--- config.mk ---
export PLATFORM = asap7
export DESIGN_NAME = cmd_req_rsp_flat
export DESIGN_NICKNAME = d
export VERILOG_FILES = /design/src/rtl/cmd_req_rsp_if.sv /design/src/rtl/cmd_req_rsp.sv /design/src/flat_wrapper.sv
export SDC_FILE = /design/constraint.sdc
export NUM_CORES = 1
export LEC_CHECK = 0
export ABC_AREA = 1
export BUFFER_PORTS_ARGS = -buffer_cell BUFx3_ASAP7_75t_R
export CORE_UTILIZATION = 55
export CORNER = BC
export CTS_CLUSTER_SIZE = 10
export DETAILED_ROUTE_END_ITERATION = 7
export PLACE_DENSITY_LB_ADDON = 0.2
export SLEW_MARGIN = 10
export SYNTH_ARGS = -nofsm -noshare
export SYNTH_HDL_FRONTEND = slang
export SYNTH_SLANG_ARGS = --single-unit
--- constraint.sdc ---
# times in ps, capacitances in fF
create_clock -name clk -period 186 [get_ports clk]
set_input_delay 18.6 -clock clk [delete_from_list [all_inputs] [get_ports clk]]
set_output_delay 18.6 -clock clk [all_outputs]
set_load 5 [all_outputs]
--- src/rtl/cmd_req_rsp_if.sv ---
// Request/command bundle between the request generator, cmd_req_rsp and the command logic.
// Handshake: the generator raises req_rdy and holds it, with req_vld/req_bus stable, until it
// sees the one-cycle req_ack. It then drops req_rdy. cmd_stb is a single-cycle dispatch, and
// cmd_done (with cmd_err) reports completion.
interface cmd_req_rsp_if;
  logic       req_rdy;
  logic       req_vld;
  logic [7:0] req_bus;
  logic       req_ack;
  logic       cmd_stb;
  logic [7:0] cmd_code;
  logic       cmd_done;
  logic       cmd_err;
  logic       rsp_err;
  logic       busy;
  logic       led;

  modport master (
    output req_rdy, req_vld, req_bus, cmd_done, cmd_err,
    input  req_ack, cmd_stb, cmd_code, rsp_err, busy, led
  );

  modport slave (
    input  req_rdy, req_vld, req_bus, cmd_done, cmd_err,
    output req_ack, cmd_stb, cmd_code, rsp_err, busy, led
  );
endinterface

--- src/rtl/cmd_req_rsp.sv ---
// Responder for the button command request: dispatch, wait for done/timeout, acknowledge.
// Optional LED result blink is enabled by defining CMD_RSP_BLINK_EN.
module cmd_req_rsp #(
  parameter int CLK_REQ = 12_000,
  parameter int TMO     = 4095
) (
  input  logic           clk,
  input  logic           rstz,
  cmd_req_rsp_if.slave   bus,
  output logic [2:0]     dbg_state
);

  typedef enum logic [2:0] {
    IDLE  = 3'd0,
    DISP  = 3'd1,
    WAIT  = 3'd2,
    ACK   = 3'd3,
    HOLD  = 3'd4,
    BLINK = 3'd5
  } state_t;

  localparam int             TW    = $clog2(TMO + 1);
  localparam logic [TW-1:0]  TMO_C = TW'(TMO);

  state_t        state;
  logic [TW-1:0] tmo_cnt;

`ifdef CMD_RSP_BLINK_EN
  localparam int            HALF   = CLK_REQ / 8;
  localparam int            ERR_ON = CLK_REQ / 2;
  localparam int            BW     = $clog2(ERR_ON + 1);
  localparam logic [BW-1:0] HALF_C = BW'(HALF - 1);
  localparam logic [BW-1:0] ERR_C  = BW'(ERR_ON - 1);

  logic [BW-1:0] blink_tmr;
  logic [3:0]    pulses;
`else
  logic unused_clk_req;
  assign unused_clk_req = ^CLK_REQ;
`endif

  assign bus.busy  = (state != IDLE);
  assign dbg_state = state;

  always_ff @(posedge clk or negedge rstz) begin
    if (!rstz) begin
      state        <= IDLE;
      tmo_cnt      <= '0;
      bus.req_ack  <= 1'b0;
      bus.cmd_stb  <= 1'b0;
      bus.cmd_code <= 8'h00;
      bus.rsp_err  <= 1'b0;
      bus.led      <= 1'b0;
`ifdef CMD_RSP_BLINK_EN
      blink_tmr    <= '0;
      pulses       <= 4'd0;
`endif
    end else begin
      bus.req_ack <= 1'b0;
      bus.cmd_stb <= 1'b0;
`ifndef CMD_RSP_BLINK_EN
      bus.led     <= (state != IDLE);
`endif
      case (state)
        IDLE: begin
          if (bus.req_rdy) begin
            if (bus.req_vld && (bus.req_bus != 8'h00)) begin
              bus.cmd_code <= bus.req_bus;
              bus.cmd_stb  <= 1'b1;
              state        <= DISP;
            end else begin
              // Null request: acknowledge without dispatch, keep the previous result.
              bus.req_ack <= 1'b1;
              state       <= ACK;
            end
          end
        end
        DISP: begin
          tmo_cnt <= '0;
          state   <= WAIT;
        end
        WAIT: begin
          tmo_cnt <= tmo_cnt + TW'(1);
          if (bus.cmd_done) begin
            bus.rsp_err <= bus.cmd_err;
            bus.req_ack <= 1'b1;
            state       <= ACK;
          end else if (tmo_cnt == TMO_C) begin
            bus.rsp_err <= 1'b1;
            bus.req_ack <= 1'b1;
            state       <= ACK;
          end else if (!bus.req_rdy) begin
            bus.rsp_err <= 1'b1;
            state       <= IDLE;
          end
        end
        ACK: state <= HOLD;
        HOLD: begin
          if (!bus.req_rdy) begin
`ifdef CMD_RSP_BLINK_EN
            state <= BLINK;
            if (bus.rsp_err) begin
              bus.led   <= 1'b1;
              blink_tmr <= ERR_C;
              pulses    <= 4'd0;
            end else begin
              // A zero count starts in the off phase and yields a single gap.
              bus.led   <= (bus.cmd_code[3:0] != 4'd0);
              blink_tmr <= HALF_C;
              pulses    <= bus.cmd_code[3:0];
            end
`else
            state <= IDLE;
`endif
          end
        end
`ifdef CMD_RSP_BLINK_EN
        BLINK: begin
          if (blink_tmr != '0) begin
            blink_tmr <= blink_tmr - BW'(1);
          end else if (bus.rsp_err) begin
            bus.led <= 1'b0;
            state   <= IDLE;
          end else if (bus.led) begin
            bus.led   <= 1'b0;
            pulses    <= pulses - 4'd1;
            blink_tmr <= HALF_C;
          end else if (pulses != 4'd0) begin
            bus.led   <= 1'b1;
            blink_tmr <= HALF_C;
          end else begin
            state <= IDLE;
          end
        end
`endif
        default: state <= IDLE;
      endcase
    end
  end

endmodule

--- src/flat_wrapper.sv ---
// flat-port wrapper written by rule: the top's interface ports become plain ports
module cmd_req_rsp_flat 
#(
  parameter int CLK_REQ = 12_000,
  parameter int TMO     = 4095
)
  (clk, rstz, dbg_state, bus_req_rdy, bus_req_vld, bus_req_bus, bus_cmd_done, bus_cmd_err, bus_req_ack, bus_cmd_stb, bus_cmd_code, bus_rsp_err, bus_busy, bus_led);
  cmd_req_rsp_if bus_i ();
  input  logic clk;
  input  logic rstz;
  output logic [2:0] dbg_state;
  input wire logic [$bits(bus_i.req_rdy)-1:0] bus_req_rdy;
  input wire logic [$bits(bus_i.req_vld)-1:0] bus_req_vld;
  input wire logic [$bits(bus_i.req_bus)-1:0] bus_req_bus;
  input wire logic [$bits(bus_i.cmd_done)-1:0] bus_cmd_done;
  input wire logic [$bits(bus_i.cmd_err)-1:0] bus_cmd_err;
  output wire logic [$bits(bus_i.req_ack)-1:0] bus_req_ack;
  output wire logic [$bits(bus_i.cmd_stb)-1:0] bus_cmd_stb;
  output wire logic [$bits(bus_i.cmd_code)-1:0] bus_cmd_code;
  output wire logic [$bits(bus_i.rsp_err)-1:0] bus_rsp_err;
  output wire logic [$bits(bus_i.busy)-1:0] bus_busy;
  output wire logic [$bits(bus_i.led)-1:0] bus_led;
  assign bus_i.req_rdy = bus_req_rdy;
  assign bus_i.req_vld = bus_req_vld;
  assign bus_i.req_bus = bus_req_bus;
  assign bus_i.cmd_done = bus_cmd_done;
  assign bus_i.cmd_err = bus_cmd_err;
  assign bus_req_ack = bus_i.req_ack;
  assign bus_cmd_stb = bus_i.cmd_stb;
  assign bus_cmd_code = bus_i.cmd_code;
  assign bus_rsp_err = bus_i.rsp_err;
  assign bus_busy = bus_i.busy;
  assign bus_led = bus_i.led;
  cmd_req_rsp #(.CLK_REQ(CLK_REQ), .TMO(TMO)) u_core (.clk(clk), .rstz(rstz), .bus(bus_i), .dbg_state(dbg_state));
endmodule
==> impl_metrics.env, run 1 <==
export IMPL_status="completed"
export IMPL_rsz0062_at_grt="false"
export IMPL_maxSlewHeadroom=0.726
export IMPL_ys_ff_latch=27
export IMPL_drt_iter0_drc=20
export IMPL_final_nets=252
export IMPL_ys_dominant_reg_cell="DFFASRHQNx1"
export IMPL_routed_wl_um=392
export IMPL_syn2layout_area_growth_pct=30.3
export IMPL_critPathLaunch="u_core.dbg_state[1]$_DFFE_PN0P_"
export IMPL_cts_resized_gates=0
export IMPL_cp_end_kind="output port"
export IMPL_grt_pass1_wl_um=658
export IMPL_cts_max_level=1
export IMPL_boundaryPins=30
export IMPL_r2r_start="u_core.tmo_cnt[1]$_DFFE_PN0P_"
export IMPL_syn_area_um2=22.3
export IMPL_yosysWarnings=1
export IMPL_synth_cell_type_count=28
export IMPL_antenna_cells=0
export IMPL_hold_buffers=14
export IMPL_postRouteAntennaNets=0
export IMPL_synthCells=160
export IMPL_design_core_area_um2=39.2
export IMPL_utilization=0.741
export IMPL_cts_buffers_inserted=3
export IMPL_numClockSinks=27
export IMPL_fill_cells=203
export IMPL_gp_congestion=0.493
export IMPL_power_density_nw_per_um2=36400
export IMPL_drc=0
export IMPL_vias=1604
export IMPL_overflow=0
export IMPL_finalSetupTns_ps=0
export IMPL_grt_pass1_vias=1544
export IMPL_async_flop_share=1.00
export IMPL_fmaxAchievable_mhz=5630
export IMPL_hp_start="bus_req_bus[5]"
export IMPL_max_slew_worst_pin_slew_ps=87.8
export IMPL_period_minus_slack_ps=178
export IMPL_clk_pin_slew_ps=34
export IMPL_cts_tree="built"
export IMPL_grtUsageTotal=0.0733
export IMPL_clock_root_buffer="BUFx2"
export IMPL_critPathLaunchType="flip-flop"
export IMPL_worst_setup_path_type="reg -> out"
export IMPL_hold_class="in -> reg"
export IMPL_wl_per_cell_um=1.39
export IMPL_clockBufferDepth=2
export IMPL_ir_worst_vdd_v=0.0124
export IMPL_cp_max_fo=4
export IMPL_hold_viol=0
export IMPL_drv_cap=0
export IMPL_dp_hpwl_um=304
export IMPL_finClkSkew_ps=3.50
export IMPL_dieArea_um2=70.0
export IMPL_p_leak_uw=0.0134
export IMPL_finalSetupViolCount=0
export IMPL_maxSlewViolCount=0
export IMPL_avgSynthCellArea_um2=0.139
export IMPL_ys_seq_area_frac=0.459
export IMPL_worstPathArrival_ps=159
export IMPL_drive_gt1_frac=0.321
export IMPL_clkLatencyLatePin_ps=38
export IMPL_initial_core_util=0.568
export IMPL_vias_per_cell=5.67
export IMPL_die_h_um=8.37
export IMPL_rows=23
export IMPL_io_buffers=29
export IMPL_timing_final_crit_share=0.955
export IMPL_fp_dieW_um=8.37
export IMPL_grt_start_max_net_pins=28
export IMPL_required_ps=167
export IMPL_firstDrtPassIters=2
export IMPL_post_cts_setup_buffer_count=0
cell usage in the layout, fill, tap and decap left out, types with 2 or more instances in the layout:
master / synthesis / routed
NAND2x2: 2 / 2
NOR2x2: 3 / 3
INVx2: 2 / 2
AOI21x1: 5 / 5
NOR2x1: 10 / 10
OAI21x1: 21 / 21
TIEHIx1: 1 / 27
OAI22x1: 3 / 3
BUFx2: 1 / 19
OR4x1: 2 / 2
XNOR2x2: 2 / 2
AND3x1: 3 / 3
AO21x1: 10 / 10
AO32x1: 3 / 3
OA21x2: 2 / 2
NAND2x1: 10 / 10
XOR2x2: 2 / 2
BUFx3: 1 / 34
INVx1: 37 / 37
AND2x2: 5 / 5
DFFASRHQNx1: 27 / 27
AND3x4: 2 / 2
through the flow:
stage          setup WS [ps]  hold slack [ps]  std cells  power (uW)  instance area, um2
2_1_floorplan           20.0             1.70        186         780                23.4
3_3_place_gp            20.2             25.8        263         921                27.4
3_5_place_dp            15.2             26.4        263         931                27.4
4_1_cts                 7.81           0.0270        281        1060                28.9
5_1_grt                 3.89            0.253        283        1090                29.1
6_report                8.43            0.494        283        1060                29.1
registers in the layout, indices dropped and copies added, names as in the netlist:
name                 cells
u_core.bus.cmd_code      8
u_core.bus.cmd_stb       1
u_core.bus.rsp_err       1
u_core.tmo_cnt          12
u_core.bus.req_ack       1
u_core.bus.led           1
u_core.dbg_state         3
Yosys cell counts (3+ instances only):
cell type    instances  area (um2)
AO32x1               3       0.350
AND3x1               3       0.262
AO21x1              10       0.875
NOR2x1              10       0.875
NAND2x1             10       0.875
OAI22x1              3       0.437
AOI21x1              5       0.583
NOR2x2               3       0.437
AND2x2               5       0.437
DFFASRHQNx1         27        10.2
INVx1               37        1.62
OAI21x1             21        2.45
cell families (layout without fill, tap and decap cells):
| logic type | count (synthesis) | count (layout) | synth area share |
|---|---|---|---|
| buf+inv | 43 | 94 | 0.0955 |
| compound gates | 45 | 45 | 0.226 |
| other cells | 1 | 27 | 0.00196 |
| simple gates | 39 | 39 | 0.181 |
| flops | 27 | 27 | 0.459 |
| xor+xnor | 5 | 5 | 0.0366 |
metal layers:
layer,global-route usage,wire (um),vias up
M7,0,0,-
M6,0,0,0
M5,0.0172,13,0
M4,0.0224,37,20
M3,0.161,211,91
M2,0.156,129,868
M1,-,-,625
where the power goes:
part,switching [uW],internal (uW)
clock network,66.7,59.0
logic,381,239
registers,41.3,269
worst max-delay path, cell delays in order (launching register included):
cell and delay [ps]:
DFFASRHQNx1 51, BUFx3 20, AND3x4 22, INVx1 10
BUFx3 18
path summary, 6_finish.rpt:
kind                                                      end  cells past startpoint  slack (ps)
min in group asynchronous        u_core.bus.cmd_stb$_DFF_PN0_                      3          10
hold reg to reg                u_core.tmo_cnt[11]$_DFFE_PN0P_                      1          44
setup / recovery                                     bus_busy                      4           8
hold / removal             u_core.bus.cmd_code[5]$_DFFE_PN0P_                      4         0.5
max in group asynchronous       u_core.tmo_cnt[7]$_DFFE_PN0P_                      3         154
setup reg to reg                u_core.tmo_cnt[7]$_DFFE_PN0P_                      6          11
area by class of cell:
| type | count | area [um2] | area share |
|---|---|---|---|
| multi-input combinational | 89 | 9.89 | 0.340 |
| tie | 27 | 1.18 | 0.0406 |
| inverter | 40 | 1.82 | 0.0627 |
| clock buffer | 4 | 0.452 | 0.0156 |
| sequential | 27 | 10.2 | 0.352 |
| timing repair buffer | 50 | 4.14 | 0.142 |
| tap | 46 | 1.34 | 0.0462 |
(Power assumes the default switching activity.)
==> run 2: changes to the inputs <==
--- a/config.mk
+++ b/config.mk
@@ -7,6 +7,7 @@
 export LEC_CHECK = 0
 export ABC_AREA = 1
 export BUFFER_PORTS_ARGS = -buffer_cell BUFx3_ASAP7_75t_R
+export CORE_MARGIN = 0.5
 export CORE_UTILIZATION = 55
 export CORNER = BC
 export CTS_CLUSTER_SIZE = 10
==> run 2 against run 1 <==
Net effect: final cell count unchanged; power down 4.2%; flip-flop and latch count unchanged; worst setup slack improved by 1.2 ps; critical path depth is 1 lower; first-iteration DRC count rose by 50%; worst hold slack better by 0.42 ps; wire length decreased by 4.1%.
==> impl_metrics.env, run 2 (synthesized netlist as in run 1, its figures left out) <==
export IMPL_post_cts_setup_buffer_count=0
export IMPL_firstDrtPassIters=2
export IMPL_grt_pass1_vias=1555
export IMPL_antenna_cells=0
export IMPL_clk_pin_slew_ps=32
export IMPL_cts_max_level=1
export IMPL_multi_input_area_um2=9.89
export IMPL_crit_chain="AND3x4, INVx1, BUFx3"
export IMPL_finalWorstSetupSlack_ps=9.59
export IMPL_rows=23
export IMPL_maxSlewHeadroom=0.699
export IMPL_drv_cap=0
export IMPL_r2r_cells=6
export IMPL_regMostFlops="u_core.tmo_cnt"
export IMPL_routed_wl_um=376
export IMPL_design_area_um2=28.9
export IMPL_cts_buffers_inserted=3
export IMPL_hold_depth=4
export IMPL_fp_dieW_um=7.37
export IMPL_dieArea_um2=54.3
export IMPL_post_dp_cell_area_um2=27.4
export IMPL_hold_path_endpoint="u_core.bus.cmd_code[1]$_DFFE_PN0P_"
export IMPL_hold_class="in -> reg"
export IMPL_clkLatencyLatePin_ps=37
export IMPL_critPathLaunchType="flip-flop"
export IMPL_hold_viol=0
export IMPL_slowest_delay_ps=59
export IMPL_p_leak_uw=0.0131
export IMPL_finalSetupTns_ps=0
export IMPL_worst_setup_path_type="reg -> out"
export IMPL_r2r_slack_ps=13
export IMPL_clock_root_buffer="BUFx2"
export IMPL_rsz0062_at_grt="false"
export IMPL_fill_cells=213
export IMPL_clockBufferDepth=2
export IMPL_overflow=0
export IMPL_initial_core_util=0.568
export IMPL_postRouteAntennaNets=0
export IMPL_vias_per_cell=5.57
export IMPL_largest_reg_flops=12
export IMPL_syn2layout_area_growth_pct=29.6
export IMPL_dp_hpwl_um=287
export IMPL_final_nets=252
export IMPL_ir_worst_vdd_v=0.0119
export IMPL_io_buffers=29
export IMPL_period_minus_slack_ps=176
export IMPL_drive_gt1_frac=0.321
export IMPL_finalSetupViolCount=0
export IMPL_power_total_uw=1010
export IMPL_grt_start_max_net_pins=28
export IMPL_vias=1577
export IMPL_fmaxAchievable_mhz=5670
export IMPL_gp_congestion=0.497
export IMPL_r2r_start="u_core.tmo_cnt[1]$_DFFE_PN0P_"
export IMPL_critPathSlowestCell="DFFASRHQNx1"
export IMPL_wl_per_cell_um=1.33
export IMPL_design_core_area_um2=39.2
export IMPL_max_slew_worst_pin_slew_ps=96.2
export IMPL_power_density_nw_per_um2=35000
export IMPL_final_cell_mix="INVx1, BUFx3, DFFASRHQNx1, TIEHIx1"
export IMPL_regArea_um2=10.2
export IMPL_pre_cts_slack_ps=16.1
export IMPL_boundaryPins=30
export IMPL_die_h_um=7.37
export IMPL_required_ps=167
export IMPL_final_common_cell="INVx1"
export IMPL_drc=0
export IMPL_grt_pass1_wl_um=632
export IMPL_cp_max_fo=5
export IMPL_timing_final_crit_share=0.948
export IMPL_grtUsageTotal=0.0953
export IMPL_hp_start="bus_req_bus[1]"
export IMPL_cts_tree="built"
export IMPL_numClockSinks=27
export IMPL_finClkSkew_ps=3.56
export IMPL_maxSlewViolCount=0
export IMPL_status="completed"
export IMPL_drt_iter0_drc=30
export IMPL_timing_rr_end="u_core.tmo_cnt[7]$_DFFE_PN0P_"
export IMPL_cp_end_kind="output port"
export IMPL_worstPathArrival_ps=158
==> run 2: cell types whose count changed in the layout (fill, tap and decap cells not counted) <==
cell    delta
BUFx2      +2
BUFx12     -1
BUFx3      -1
==> run 2: timing repair <==
| action | 4_1_cts | 5_1_grt |
|---|---|---|
| gates resized for setup | 0 | 0 |
| hold endpoints to repair | 38 | 5 |
| hold buffers | 12 | 5 |
==> run 2: final cells by class <==
type / count / area share
clock buffers: 4 / 0.0101
inverters: 40 / 0.0631
multi-input cells: 89 / 0.342
flip-flops and latches: 27 / 0.354
well taps: 46 / 0.0464
tie cells: 27 / 0.0409
repair buffers: 50 / 0.143
==> run 2: worst max path at each step <==
stage | start | endpoint | slack [ps]
after floorplan | u_core.tmo_cnt[0]$_DFFE_PN0P_ | u_core.tmo_cnt[7]$_DFFE_PN0P_ | 20
after global placement | u_core.tmo_cnt[1]$_DFFE_PN0P_ | u_core.tmo_cnt[7]$_DFFE_PN0P_ | 21
after detailed placement | u_core.tmo_cnt[1]$_DFFE_PN0P_ | u_core.tmo_cnt[7]$_DFFE_PN0P_ | 16
after CTS | u_core.dbg_state[2]$_DFFE_PN0P_ | bus_busy | 10
after global routing | u_core.tmo_cnt[1]$_DFFE_PN0P_ | u_core.tmo_cnt[7]$_DFFE_PN0P_ | 5
final | u_core.dbg_state[2]$_DFFE_PN0P_ | bus_busy | 10
==> run 2: report_power, final <==
group	internal, uW	leakage [uW]	switching, uW
sequential	269	0.00291	45.7
combinational	234	0.0100	371
clock	29.0	0.000174	63.1
total	533	0.0131	480
==> run 2: per-layer routing <==
layer	track usage	vias up	wire length (um)
M5	0.0294	0	17
M3	0.207	87	204
M2	0.208	843	128
M7	0	-	0
M6	0	0	0
M4	0.0195	22	25
M1	-	625	-
==> run 2: metrics by stage <==
step / hold slack [ps] / utilization / cells
finish: 0.915 / 0.736 / 283
CTS: 0.439 / 0.727 / 278
global placement: 25.8 / 0.697 / 262
floorplan: 1.70 / - / 186
global route: 0.461 / 0.736 / 283
detailed placement: 26.1 / 0.697 / 262
==> run 2: critical path, delay by kind of cell, from the launching register on <==
kind	cells	cell delay (ps)
and+or+nand+nor	1	33
DFF	1	59
buffers and inverters	2	27
==> run 3: changes to the inputs <==
--- a/config.mk
+++ b/config.mk
@@ -12,7 +12,8 @@
 export CORNER = BC
 export CTS_CLUSTER_SIZE = 10
 export DETAILED_ROUTE_END_ITERATION = 7
-export PLACE_DENSITY_LB_ADDON = 0.2
+export HOLD_SLACK_MARGIN = 12.0
+export PLACE_DENSITY = 0.82
 export SLEW_MARGIN = 10
 export SYNTH_ARGS = -nofsm -noshare
 export SYNTH_HDL_FRONTEND = slang
==> run 3 against run 2 <==
Net effect: final cell count increased by 5.7%; worst hold slack gained 12 ps; critical path depth increased by 1; count of clock-buffer cells in the layout stayed put; maximum frequency down 0.65%; clock power increased by 2%; wire length is 1.6% higher; die area is the same; largest power group unchanged; design area grew 4.1%; via count increased by 1.7%.
==> impl_metrics.env, run 3 (synthesized netlist as in run 1, its figures left out) <==
export IMPL_status="completed"
export IMPL_dr_wl_m3_um=202
export IMPL_postRouteAntennaNets=0
export IMPL_holdWs_ps=13.3
export IMPL_final_nets=268
export IMPL_maxSlewViolCount=0
export IMPL_finalSetupTns_ps=0
export IMPL_switching_share=0.467
export IMPL_io_buffers=29
export IMPL_dp_cells=263
export IMPL_p_leak_uw=0.0139
export IMPL_die_h_um=7.37
export IMPL_hold_class="in -> reg"
export IMPL_vias=1604
export IMPL_clock_root_buffer="BUFx2"
export IMPL_fill_cells=177
export IMPL_initial_core_util=0.568
export IMPL_crit_chain="BUFx3, AND3x4, INVx1, BUFx3"
export IMPL_design_area_um2=30.1
export IMPL_m2Wirelength_um=141
export IMPL_path_buf_inv=3
export IMPL_clkLatencyLatePin_ps=37
export IMPL_cpMostUsedCell="BUFx3"
export IMPL_clockBufferDepth=2
export IMPL_gp_congestion=0.499
export IMPL_boundaryPins=30
export IMPL_finalSetupViolCount=0
export IMPL_drc=0
export IMPL_finClkSkew_ps=3.20
export IMPL_dieArea_um2=54.3
export IMPL_cts_buffers_inserted=3
export IMPL_power_density_nw_per_um2=34900
export IMPL_grtUsageTotal=0.0998
export IMPL_largest_reg_flops=12
export IMPL_cts_max_level=1
export IMPL_design_core_area_um2=39.2
export IMPL_cp_end_kind="output port"
export IMPL_syn2layout_area_growth_pct=34.9
export IMPL_power_internal_uw=559
export IMPL_worst_setup_path_type="reg -> out"
export IMPL_cp_max_fo=4
export IMPL_required_ps=167
export IMPL_overflow=0
export IMPL_stdcell_count=299
export IMPL_clk_pin_slew_ps=33
export IMPL_grt_start_max_net_pins=28
export IMPL_worstPathArrival_ps=159
export IMPL_drive_gt1_frac=0.364
export IMPL_fmaxAchievable_mhz=5630
export IMPL_critPathLaunchType="flip-flop"
export IMPL_wl_per_cell_um=1.28
export IMPL_finalWorstSetupSlack_ps=8.44
export IMPL_fp_dieW_um=7.37
export IMPL_seq_power_share=0.296
export IMPL_firstDrtPassIters=4
export IMPL_post_dp_cell_area_um2=27.4
export IMPL_grt_pass1_wl_um=655
export IMPL_p_clk_frac=0.089
export IMPL_final_common_cell="INVx1"
export IMPL_ir_worst_vdd_v=0.0124
export IMPL_cts_tree="built"
export IMPL_period_minus_slack_ps=178
export IMPL_pre_cts_slack_ps=17.0
export IMPL_routed_wl_um=382
export IMPL_cpLargestDelayFamily="flip-flops"
export IMPL_vias_per_cell=5.36
export IMPL_critPathSlowestCell="DFFASRHQNx1"
export IMPL_slowest_delay_ps=51
export IMPL_pwr_share_comb=0.615
export IMPL_grt_pass1_vias=1550
export IMPL_numClockSinks=27
export IMPL_dp_hpwl_um=275
export IMPL_switchingPower_uw=490
export IMPL_multi_input_area_um2=9.89
export IMPL_max_slew_worst_pin_slew_ps=92.5
export IMPL_timing_final_crit_share=0.955
export IMPL_hold_viol=0
export IMPL_m4_wirelength_um=25
export IMPL_regArea_um2=10.2
export IMPL_maxSlewHeadroom=0.711
export IMPL_rsz0062_at_grt="false"
export IMPL_final_cell_mix="INVx1, BUFx2, BUFx3, DFFASRHQNx1, TIEHIx1"
export IMPL_antenna_cells=0
export IMPL_drt_iter0_drc=30
export IMPL_regMostFlops="u_core.tmo_cnt"
export IMPL_rows=23
export IMPL_drv_cap=0
[run 3: repair_timing]
| action | 4_1_cts | 5_1_grt |
|---|---|---|
| hold endpoints to repair | 40 | 0 |
| gates resized for setup | 0 | 0 |
| hold buffers | 32 | 0 |
| setup buffers | 0 | 0 |
[run 3: worst min-delay path: cells and delay by family]
kind | cells | cell delay [ps]
buffers and inverters | 2 | 24
AOI/OAI and AO/OA | 2 | 23
[run 3: worst paths after layout]
| path | start | to | slack [ps] | depth (start not counted) |
|---|---|---|---|---|
| worst max-delay path | u_core.dbg_state[1]$_DFFE_PN0P_ | bus_busy | 8 | 4 |
| worst min-delay path | bus_cmd_done | u_core.bus.req_ack$_DFF_PN0_ | 13 | 4 |
| worst max register to register | u_core.tmo_cnt[9]$_DFFE_PN0P_ | u_core.bus.rsp_err$_DFFE_PN0P_ | 10 | 7 |
| worst min register to register | u_core.tmo_cnt[11]$_DFFE_PN0P_ | u_core.tmo_cnt[11]$_DFFE_PN0P_ | 44 | 1 |
| max in group asynchronous | rstz | u_core.bus.led$_DFF_PN0_ | 140 | 4 |
| min in group asynchronous | rstz | u_core.bus.rsp_err$_DFFE_PN0P_ | 19 | 4 |
[run 3: per-stage QoR]
step | power (uW) | utilization
6_report | 1050 | 0.766
5_1_grt | 1080 | 0.766
4_1_cts | 1050 | 0.766
3_5_place_dp | 928 | 0.699
3_3_place_gp | 919 | 0.699
2_1_floorplan | 780 | -
[run 3: power groups by stage]
stage | clock (uW) | sequential (uW) | combinational (uW)
after detailed placement | 0 | 317 | 611
after global routing | 99.0 | 314 | 672
after floorplan | 0 | 319 | 460
final | 93.7 | 310 | 645
after CTS | 94.9 | 311 | 648
after global placement | 0 | 315 | 604
[run 3: routing by layer]
metal,vias up,part of all wire,global-route usage
M1,657,-,-
M2,846,0.37,0.229
M3,84,0.53,0.214
M4,17,0.065,0.0155
M5,0,0.031,0.0276
M6,0,0,0
M7,-,0,0
[run 3: area by class of cell]
class                           instances  area share
Sequential cell                        27       0.340
Multi-Input combinational cell         89       0.329
Timing Repair Buffer                   66       0.177
Inverter                               40      0.0606
Tap cell                               46      0.0446
Tie cell                               27      0.0393
Clock buffer                            4     0.00970
